==> src/rtl/seq_detect_pkg.sv <==
// Shared types and helpers for the serial pattern detector.
package seq_detect_pkg;

   typedef enum logic [1:0] {IDLE, LOAD, FILL, ARMED} state_t;

   // Width of the history fill counter; it only has to reach width-1.
   function automatic int unsigned fill_w(input int unsigned width);
      return (width > 1) ? $clog2(width) : 1;
   endfunction

endpackage

==> src/rtl/shift_reg_n.sv <==
// Left-shifting serial-in register, updating on the falling clock edge.
module shift_reg_n #(
   parameter int unsigned W = 4
) (
   input  logic         n_clk,
   input  logic         rst,
   input  logic         en,
   input  logic         din,
   output logic [W-1:0] q
);

   always_ff @(negedge n_clk) begin
      if (rst) begin
         q <= '0;
      end else if (en) begin
         q <= {q[W-2:0], din};
      end
   end

endmodule

==> src/rtl/seq_detect_n.sv <==
// Serial pattern detector: pattern loaded MSB first on SDI, stream a compared
// against it with optional overlap, saturating match counter and sticky flag.
module seq_detect_n
   import seq_detect_pkg::*;
#(
   parameter int unsigned WIDTH   = 4,
   parameter bit          OVERLAP = 1'b1,
   parameter int unsigned CNT_W   = 8
) (
   input  logic             n_clk,
   input  logic             rst,
   input  logic             c,
   input  logic             m,
   input  logic             SDI,
   input  logic             a,
   output logic             s,
   output logic             t,
   output logic             SDO,
   output logic [CNT_W-1:0] match_count
);

   localparam int unsigned      FillW    = fill_w(WIDTH);
   localparam logic [FillW-1:0] FillLast = FillW'(WIDTH - 1);
   localparam logic [CNT_W-1:0] CntMax   = '1;

   state_t             state_q, state_d;
   logic [FillW-1:0]   fill_q, fill_d;
   logic [CNT_W-1:0]   cnt_q, cnt_d;
   logic               s_q, s_d;
   logic               t_q, t_d;
   logic [WIDTH-1:0]   pattern_q, hist_q;
   logic               pat_en, hist_en, hist_clr, match;
   logic               unused_hist_msb;

   shift_reg_n #(
      .W (WIDTH)
   ) u_pattern (
      .n_clk (n_clk),
      .rst   (rst),
      .en    (pat_en),
      .din   (SDI),
      .q     (pattern_q)
   );

   shift_reg_n #(
      .W (WIDTH)
   ) u_hist (
      .n_clk (n_clk),
      .rst   (rst | hist_clr),
      .en    (hist_en),
      .din   (a),
      .q     (hist_q)
   );

   // Only the newest WIDTH-1 history bits join the incoming bit in the compare.
   assign unused_hist_msb = hist_q[WIDTH-1];

   always_comb begin
      state_d  = state_q;
      fill_d   = fill_q;
      cnt_d    = cnt_q;
      s_d      = 1'b0;
      pat_en   = 1'b0;
      hist_en  = 1'b0;
      hist_clr = 1'b0;
      match    = 1'b0;
      if (c) begin
         if (m) begin
            pat_en  = 1'b1;
            fill_d  = '0;
            state_d = LOAD;
            if (state_q == FILL || state_q == ARMED) begin
               hist_clr = 1'b1;
            end
         end else begin
            hist_en = 1'b1;
            match   = ((state_q == ARMED) || (state_q == FILL && fill_q == FillLast)) &&
                      ({hist_q[WIDTH-2:0], a} == pattern_q);
            unique case (state_q)
               // History is already empty here, so this bit is the first one counted.
               IDLE, LOAD: begin
                  state_d = FILL;
                  fill_d  = FillW'(1);
               end
               FILL: begin
                  if (fill_q == FillLast) begin
                     state_d = ARMED;
                  end else begin
                     fill_d = fill_q + 1'b1;
                  end
               end
               ARMED: begin
               end
            endcase
            if (match && !OVERLAP) begin
               state_d = FILL;
               fill_d  = '0;
            end
            s_d = match;
            if (match && cnt_q != CntMax) begin
               cnt_d = cnt_q + 1'b1;
            end
         end
      end
      t_d = t_q | (cnt_d == CntMax);
   end

   always_ff @(negedge n_clk) begin
      if (rst) begin
         state_q <= IDLE;
         fill_q  <= '0;
         cnt_q   <= '0;
         s_q     <= 1'b0;
         t_q     <= 1'b0;
      end else begin
         state_q <= state_d;
         fill_q  <= fill_d;
         cnt_q   <= cnt_d;
         s_q     <= s_d;
         t_q     <= t_d;
      end
   end

   assign s           = s_q;
   assign t           = t_q;
   assign SDO         = pattern_q[WIDTH-1];
   assign match_count = cnt_q;

endmodule

==> config.mk <==
export PLATFORM = asap7
export DESIGN_NAME = seq_detect_n
export DESIGN_NICKNAME = d
export VERILOG_FILES = /design/src/rtl/seq_detect_pkg.sv /design/src/rtl/shift_reg_n.sv /design/src/rtl/seq_detect_n.sv
export SDC_FILE = /design/constraint.sdc
export NUM_CORES = 1
export LEC_CHECK = 0
export BUFFER_PORTS_ARGS = -buffer_cell BUFx2_ASAP7_75t_R
export CAP_MARGIN = 20
export CORE_MARGIN = 1.2
export CORE_UTILIZATION = 60
export CORNER = BC
export CTS_CLUSTER_DIAMETER = 8
export DETAILED_ROUTE_END_ITERATION = 7
export PLACE_DENSITY_LB_ADDON = 0.1
export SLEW_MARGIN = 5
export SYNTH_ARGS = -nofsm -noshare
export SYNTH_HDL_FRONTEND = slang
export SYNTH_SLANG_ARGS = --single-unit
==> constraint.sdc <==
# times in ps, capacitances in fF
create_clock -name n_clk -period 650 [get_ports n_clk]
set_input_delay 130 -clock n_clk [delete_from_list [all_inputs] [get_ports n_clk]]
set_output_delay 130 -clock n_clk [all_outputs]
set_load 2 [all_outputs]
==> flow_results.xml, run 1 <==
<?xml version="1.0" encoding="UTF-8"?>
<metrics>
  <group name="cts">
    <metric name="clock_sink_count" unit="">21</metric>
    <metric name="cts_hold_buf" unit="">0</metric>
    <metric name="post_cts_resize_count" unit="">0</metric>
    <metric name="clk_root_buffer_cell" unit="">BUFx2</metric>
    <metric name="cts_tree" unit="">done</metric>
    <metric name="clock_slew_at_reported_path_ffs" unit="ps">21</metric>
    <metric name="post_cts.repair.setup_buffers" unit="">0</metric>
    <metric name="htreeDepth" unit="">1</metric>
    <metric name="clock_buffer_count_from_cts" unit="">3</metric>
    <metric name="ctsLongestPathBuffers" unit="">2</metric>
    <metric name="worst_skew_pair.late_latency" unit="ps">36</metric>
  </group>
  <group name="grt">
    <metric name="grt_pass1_wl" unit="um">395</metric>
    <metric name="vias_in_the_first_global_route" unit="">945</metric>
    <metric name="grt.overflow.total" unit="">0</metric>
    <metric name="pin_count_of_the_biggest_net_entering_global_routing" unit="">15</metric>
    <metric name="grt.total_usage" unit="">0.0581</metric>
  </group>
  <group name="detailed_routing">
    <metric name="vias_per_cell" unit="">5.93</metric>
    <metric name="drt-m2-wl" unit="um">91</metric>
    <metric name="antenna_left" unit="">0</metric>
    <metric name="detail_route.wirelength" unit="um">228</metric>
    <metric name="m3_wirelength" unit="um">109</metric>
    <metric name="vias" unit="">985</metric>
    <metric name="routed_wire_length_per_instance" unit="um">1.37</metric>
    <metric name="drt_iter0_drc" unit="">28</metric>
    <metric name="drtPass1Iterations" unit="">4</metric>
    <metric name="routed-wl-m4" unit="um">17</metric>
    <metric name="drc" unit="">0</metric>
  </group>
  <group name="sta">
    <metric name="max_slew.worst_pin.slew" unit="ps">63.5</metric>
    <metric name="max-slew-margin-rel" unit="">0.801</metric>
    <metric name="final.hold.worst_slack" unit="ps">47.5</metric>
    <metric name="setup_repair_after_global_routing_missed_its_margin" unit="">false</metric>
    <metric name="endpoints_failing_setup" unit="">0</metric>
    <metric name="finalMaxSlewViolations" unit="">0</metric>
    <metric name="fin_setup_tns" unit="ps">0</metric>
    <metric name="fin_skew" unit="ps">3.99</metric>
    <metric name="timing.final.hold_violations" unit="">0</metric>
  </group>
  <group name="logic_synthesis">
    <metric name="postSynthRegisterBits" unit="">21</metric>
    <metric name="synth_largest_type_area_fraction" unit="">0.416</metric>
    <metric name="synth-seq-area-share" unit="">0.416</metric>
    <metric name="postSynth.topFlopCell" unit="">DFFLQNx1</metric>
    <metric name="top_post_synthesis_cells_by_area" unit="">DFFLQNx1 (42%), INVx1 (6.2%), NAND2x1 (4.8%)</metric>
    <metric name="postSynth.asyncResetShare" unit="">0</metric>
    <metric name="synth_warnings" unit="">1</metric>
    <metric name="post-synth-top-area-cell" unit="">DFFLQNx1</metric>
    <metric name="syn-num-nets" unit="">118</metric>
    <metric name="library_cells_used_by_synthesis" unit="">27</metric>
    <metric name="syn_area_per_cell" unit="um^2">0.131</metric>
    <metric name="synth.top_cells.by_count" unit="">DFFLQNx1 (21), INVx1 (21), NAND2x1 (8), OA211x2 (6), OA21x2 (5)</metric>
    <metric name="post_synth_inst_count" unit="">112</metric>
    <metric name="mappedNetlistArea" unit="um^2">14.7</metric>
  </group>
  <group name="pwr">
    <metric name="pleak" unit="nW">10.2</metric>
    <metric name="combPwrFrac" unit="">0.099</metric>
    <metric name="power.share.sequential" unit="">0.557</metric>
    <metric name="power.density_cell_area" unit="mW/mm^2">5290</metric>
    <metric name="intPower" unit="W">0.0000707</metric>
    <metric name="p_clk_frac" unit="">0.344</metric>
    <metric name="sw_pwr" unit="W">0.0000207</metric>
    <metric name="power.share.switching" unit="">0.227</metric>
    <metric name="vdd.ir_drop.worst" unit="mV">3.21</metric>
  </group>
  <group name="finish">
    <metric name="post_route_cells_drive_above_1_share" unit="">0.356</metric>
    <metric name="utilization" unit="">0.775</metric>
    <metric name="fin_nets" unit="">139</metric>
    <metric name="area_growth" unit="%">17.3</metric>
    <metric name="antenna_cells" unit="">0</metric>
  </group>
  <group name="placed_design">
    <metric name="place.gp.congestion" unit="">0.500</metric>
    <metric name="detailedPlacementHpwl" unit="um">179</metric>
    <metric name="portBuffers" unit="">16</metric>
  </group>
  <group name="die">
    <metric name="dieWidth" unit="um">7.35</metric>
    <metric name="core_area" unit="um^2">22.3</metric>
    <metric name="die_height" unit="um">7.35</metric>
    <metric name="floorplan.initialDensity" unit="">0.660</metric>
    <metric name="number_of_rows_created_at_floorplan" unit="">17</metric>
    <metric name="area_of_the_die" unit="um^2">54.1</metric>
    <metric name="top_level_ports" unit="">17</metric>
  </group>
  <group name="setup_path">
    <metric name="crit_type" unit="">in -&gt; reg</metric>
    <metric name="crit_path_max_fanout" unit="">6</metric>
    <metric name="end_kind" unit="">register</metric>
    <metric name="worst_setup_path_start_kind" unit="">input port</metric>
    <metric name="data_arrival_time_of_the_critical_path" unit="ps">304</metric>
    <metric name="critical_path_data_required_time" unit="ps">352</metric>
  </group>
  <group name="outcome">
    <metric name="outcome" unit="">finished, final reports clean</metric>
  </group>
  <group name="min_path">
    <metric name="worst_hold_path_type" unit="">reg -&gt; reg</metric>
  </group>
  <group name="flow_run">
    <metric name="maxCapViolations" unit="">0</metric>
  </group>
</metrics>
==> cell families after synthesis <==
| logic type | count (synthesis) | synth area share |
|---|---|---|
| AND/OR/NAND/NOR | 32 | 0.201 |
| AO/OA/AOI/OAI | 29 | 0.237 |
| XOR/XNOR | 5 | 0.0564 |
| flip-flops | 21 | 0.416 |
| buffers and inverters | 25 | 0.0901 |
==> power groups by stage <==
stage	logic (W)	registers (W)	clock network [W]
after detailed placement	0.00000900	0.0000527	0
after floorplan	0.00000770	0.0000526	0
after global routing	0.00000951	0.0000512	0.0000333
after CTS	0.00000905	0.0000510	0.0000320
final	0.00000902	0.0000510	0.0000315
after global placement	0.00000891	0.0000527	0
==> state kept, by name (all words and copies together) (netlist names) <==
name and flops:
t 1, match_count 8, s 1, fill_q 2, u_hist.q 3, state_q 2
u_pattern.q 4
==> worst max-delay path, stage by stage <==
cell and delay (ps):
BUFx2 14, OR2x2 21, OR4x1 26, OR4x1 37, OR3x2 34, XNOR2x1 18
AO32x1 22
==> metrics by stage <==
| stage | total power (W) | cell area (um^2) | worst slack (ps) | std cells |
|---|---|---|---|---|
| global placement | 0.0000616 | 16.8 | 15.3 | 162 |
| detailed placement | 0.0000617 | 16.8 | 12.0 | 162 |
| finish | 0.0000915 | 17.3 | 48.7 | 166 |
| floorplan | 0.0000603 | 14.7 | 30.2 | 112 |
| global route | 0.0000939 | 17.3 | 44.4 | 166 |
| CTS | 0.0000921 | 17.3 | 48.9 | 166 |
==> layout make-up <==
| class | count | area [um^2] |
|---|---|---|
| inverters | 21 | 0.919 |
| flip-flops and latches | 21 | 6.12 |
| well taps | 34 | 0.991 |
| repair buffers | 20 | 1.52 |
| clock buffers | 4 | 0.452 |
| multi-input cells | 66 | 7.28 |
| fillers | 129 | 5.03 |
==> metal layers <==
layer,GRT usage,share of wire
M7,0,0
M6,0,0
M5,0.0223,0.048
M4,0.0306,0.075
M3,0.114,0.48
M2,0.117,0.40
==> path summary, 6_finish.rpt <==
kind	start	to	slack, ps	cells after the start
min	match_count[7]	match_count[7]	47	1
max reg2reg	u_hist.q[1]	t	427	6
max	m	t	49	7
min reg2reg	match_count[7]	match_count[7]	47	1
==> cell usage in the layout (no fill, tap or decap), types with 4 or more instances in the layout <==
cell type	synthesis	final
OA211x2	6	6
OA21x2	5	5
NAND2x1	8	8
AO21x1	4	4
BUFx3	0	4
INVx1	21	21
BUFx2	2	19
AND2x2	4	4
DFFLQNx1	21	21
OR4x1	4	4
Note: power is estimated with default switching activity, not from simulation.
==> run 2, diff against run 1 <==
--- a/config.mk
+++ b/config.mk
@@ -12,7 +12,9 @@
 export CORNER = BC
 export CTS_CLUSTER_DIAMETER = 8
 export DETAILED_ROUTE_END_ITERATION = 7
+export MAX_ROUTING_LAYER = M5
 export PLACE_DENSITY_LB_ADDON = 0.1
+export SKIP_LAST_GASP = 1
 export SLEW_MARGIN = 5
 export SYNTH_ARGS = -nofsm -noshare
 export SYNTH_HDL_FRONTEND = slang
==> flow_results.xml, run 2 (same netlist as run 1, synthesis figures left out) <==
<?xml version="1.0" encoding="UTF-8"?>
<metrics>
  <group name="die">
    <metric name="core_area" unit="um^2">22.3</metric>
    <metric name="top_level_ports" unit="">17</metric>
    <metric name="area_of_the_die" unit="um^2">54.1</metric>
    <metric name="number_of_rows_created_at_floorplan" unit="">17</metric>
    <metric name="floorplan.initialDensity" unit="">0.660</metric>
    <metric name="die_height" unit="um">7.35</metric>
    <metric name="dieWidth" unit="um">7.35</metric>
  </group>
  <group name="detailed_routing">
    <metric name="drc" unit="">0</metric>
    <metric name="vias" unit="">980</metric>
    <metric name="detail_route.wirelength" unit="um">227</metric>
    <metric name="vias_per_cell" unit="">5.90</metric>
    <metric name="antenna_left" unit="">0</metric>
    <metric name="drtPass1Iterations" unit="">2</metric>
    <metric name="drt_iter0_drc" unit="">15</metric>
    <metric name="routed_wire_length_per_instance" unit="um">1.37</metric>
  </group>
  <group name="cts">
    <metric name="ctsLongestPathBuffers" unit="">2</metric>
    <metric name="clock_sink_count" unit="">21</metric>
    <metric name="clock_buffer_count_from_cts" unit="">3</metric>
    <metric name="clk_root_buffer_cell" unit="">BUFx2</metric>
    <metric name="worst_skew_pair.late_latency" unit="ps">35</metric>
    <metric name="htreeDepth" unit="">1</metric>
    <metric name="post_cts_resize_count" unit="">0</metric>
    <metric name="post_cts.repair.setup_buffers" unit="">0</metric>
    <metric name="cts_tree" unit="">done</metric>
    <metric name="cts_hold_buf" unit="">0</metric>
    <metric name="clock_slew_at_reported_path_ffs" unit="ps">22</metric>
  </group>
  <group name="setup_path">
    <metric name="crit_type" unit="">in -&gt; reg</metric>
    <metric name="critical_path_data_required_time" unit="ps">352</metric>
    <metric name="worst_setup_path_start_kind" unit="">input port</metric>
    <metric name="ff2ff_setup_slack" unit="ps">428</metric>
    <metric name="data_arrival_time_of_the_critical_path" unit="ps">304</metric>
    <metric name="end_kind" unit="">register</metric>
    <metric name="reg2reg_to" unit="">t</metric>
    <metric name="timing.reg2reg.worst_path_depth" unit="">6</metric>
    <metric name="reg2reg_from" unit="">u_hist.q[1]</metric>
    <metric name="crit_path_max_fanout" unit="">6</metric>
  </group>
  <group name="placed_design">
    <metric name="detailedPlacementHpwl" unit="um">177</metric>
    <metric name="place_worst_setup_slack" unit="ps">11.8</metric>
    <metric name="place.gp.congestion" unit="">0.522</metric>
    <metric name="postPlaceCellArea" unit="um^2">16.8</metric>
    <metric name="portBuffers" unit="">16</metric>
    <metric name="placed_cells_incl_taps" unit="">162</metric>
  </group>
  <group name="finish">
    <metric name="finish.cell_count_without_fillers" unit="">166</metric>
    <metric name="area_growth" unit="%">17.3</metric>
    <metric name="stdcell_area" unit="um^2">17.3</metric>
    <metric name="mostFrequentLayoutCells" unit="">INVx1 (21), DFFLQNx1 (21), BUFx2 (19)</metric>
    <metric name="seqCellArea" unit="um^2">6.12</metric>
    <metric name="final.fill_count" unit="">118</metric>
    <metric name="fin_nets" unit="">139</metric>
    <metric name="post_route_cells_drive_above_1_share" unit="">0.356</metric>
    <metric name="antenna_cells" unit="">0</metric>
    <metric name="multiInputGateArea" unit="um^2">7.28</metric>
    <metric name="number_of_flip_flops_in_the_largest_register" unit="">8</metric>
  </group>
  <group name="sta">
    <metric name="max-slew-margin-rel" unit="">0.798</metric>
    <metric name="max_slew.worst_pin.slew" unit="ps">64.5</metric>
    <metric name="fin_skew" unit="ps">3.27</metric>
    <metric name="setup_repair_after_global_routing_missed_its_margin" unit="">false</metric>
    <metric name="timing.final.hold_violations" unit="">0</metric>
    <metric name="endpoints_failing_setup" unit="">0</metric>
    <metric name="timing.final.ws_setup" unit="ps">48.1</metric>
    <metric name="fin_setup_tns" unit="ps">0</metric>
    <metric name="finalMaxSlewViolations" unit="">0</metric>
  </group>
  <group name="min_path">
    <metric name="worst_hold_startpoint" unit="">match_count[7]</metric>
    <metric name="worstHoldEndpoint" unit="">match_count[7]</metric>
    <metric name="worst_hold_path_type" unit="">reg -&gt; reg</metric>
    <metric name="timing.hold.worst_path_depth" unit="">1</metric>
  </group>
  <group name="outcome">
    <metric name="outcome" unit="">finished, final reports clean</metric>
  </group>
  <group name="flow_run">
    <metric name="maxCapViolations" unit="">0</metric>
  </group>
  <group name="grt">
    <metric name="grt_pass1_wl" unit="um">389</metric>
    <metric name="grt.overflow.total" unit="">0</metric>
    <metric name="pin_count_of_the_biggest_net_entering_global_routing" unit="">15</metric>
    <metric name="grt.total_usage" unit="">0.0755</metric>
    <metric name="vias_in_the_first_global_route" unit="">941</metric>
  </group>
  <group name="pwr">
    <metric name="vdd.ir_drop.worst" unit="mV">2.59</metric>
    <metric name="report.power.total" unit="W">0.0000915</metric>
    <metric name="power.density_cell_area" unit="mW/mm^2">5290</metric>
    <metric name="pleak" unit="nW">10.2</metric>
  </group>
</metrics>
[run 2: worst max-delay path by stage]
stage               end  cells after the start  slack (ps)  from
floorplan             t                      8          30     c
global route          t                      7          45     m
global placement      t                      7          15     m
CTS                   t                      7          49     m
finish                t                      7          48     m
detailed placement    t                      7          12     m
[run 2: stage by stage]
step | util | hold WS (ps)
2_1_floorplan | - | 44.7
3_3_place_gp | 0.754 | 47.3
3_5_place_dp | 0.754 | 47.7
4_1_cts | 0.775 | 46.9
5_1_grt | 0.775 | 49.8
6_report | 0.775 | 47.0
[run 2: worst max-delay path: stages]
cell and delay, ps:
BUFx2 14, OR2x2 21, OR4x1 26, OR4x1 37, OR3x2 34, XNOR2x1 18, AO32x1 22
[run 2: final cells by class]
type / count / share of cell area
inverters: 21 / 0.0532
clock buffers: 4 / 0.0262
well taps: 34 / 0.0574
repair buffers: 20 / 0.0878
multi-input cells: 66 / 0.421
flip-flops and latches: 21 / 0.354
[run 2: per-layer routing]
layer  vias to the layer above  track usage  wire length [um]
M4                          14       0.0274                14
M7                           -            -                 0
M1                         415            -                 -
M3                          41        0.107               105
M6                           0            -                 0
M2                         510        0.125                95
M5                           0       0.0239                11
[run 2: power breakdown]
| group | internal (W) | switching [W] |
|---|---|---|
| registers | 0.0000495 | 0.00000149 |
| clock network | 0.0000167 | 0.0000148 |
| logic | 0.00000458 | 0.00000445 |
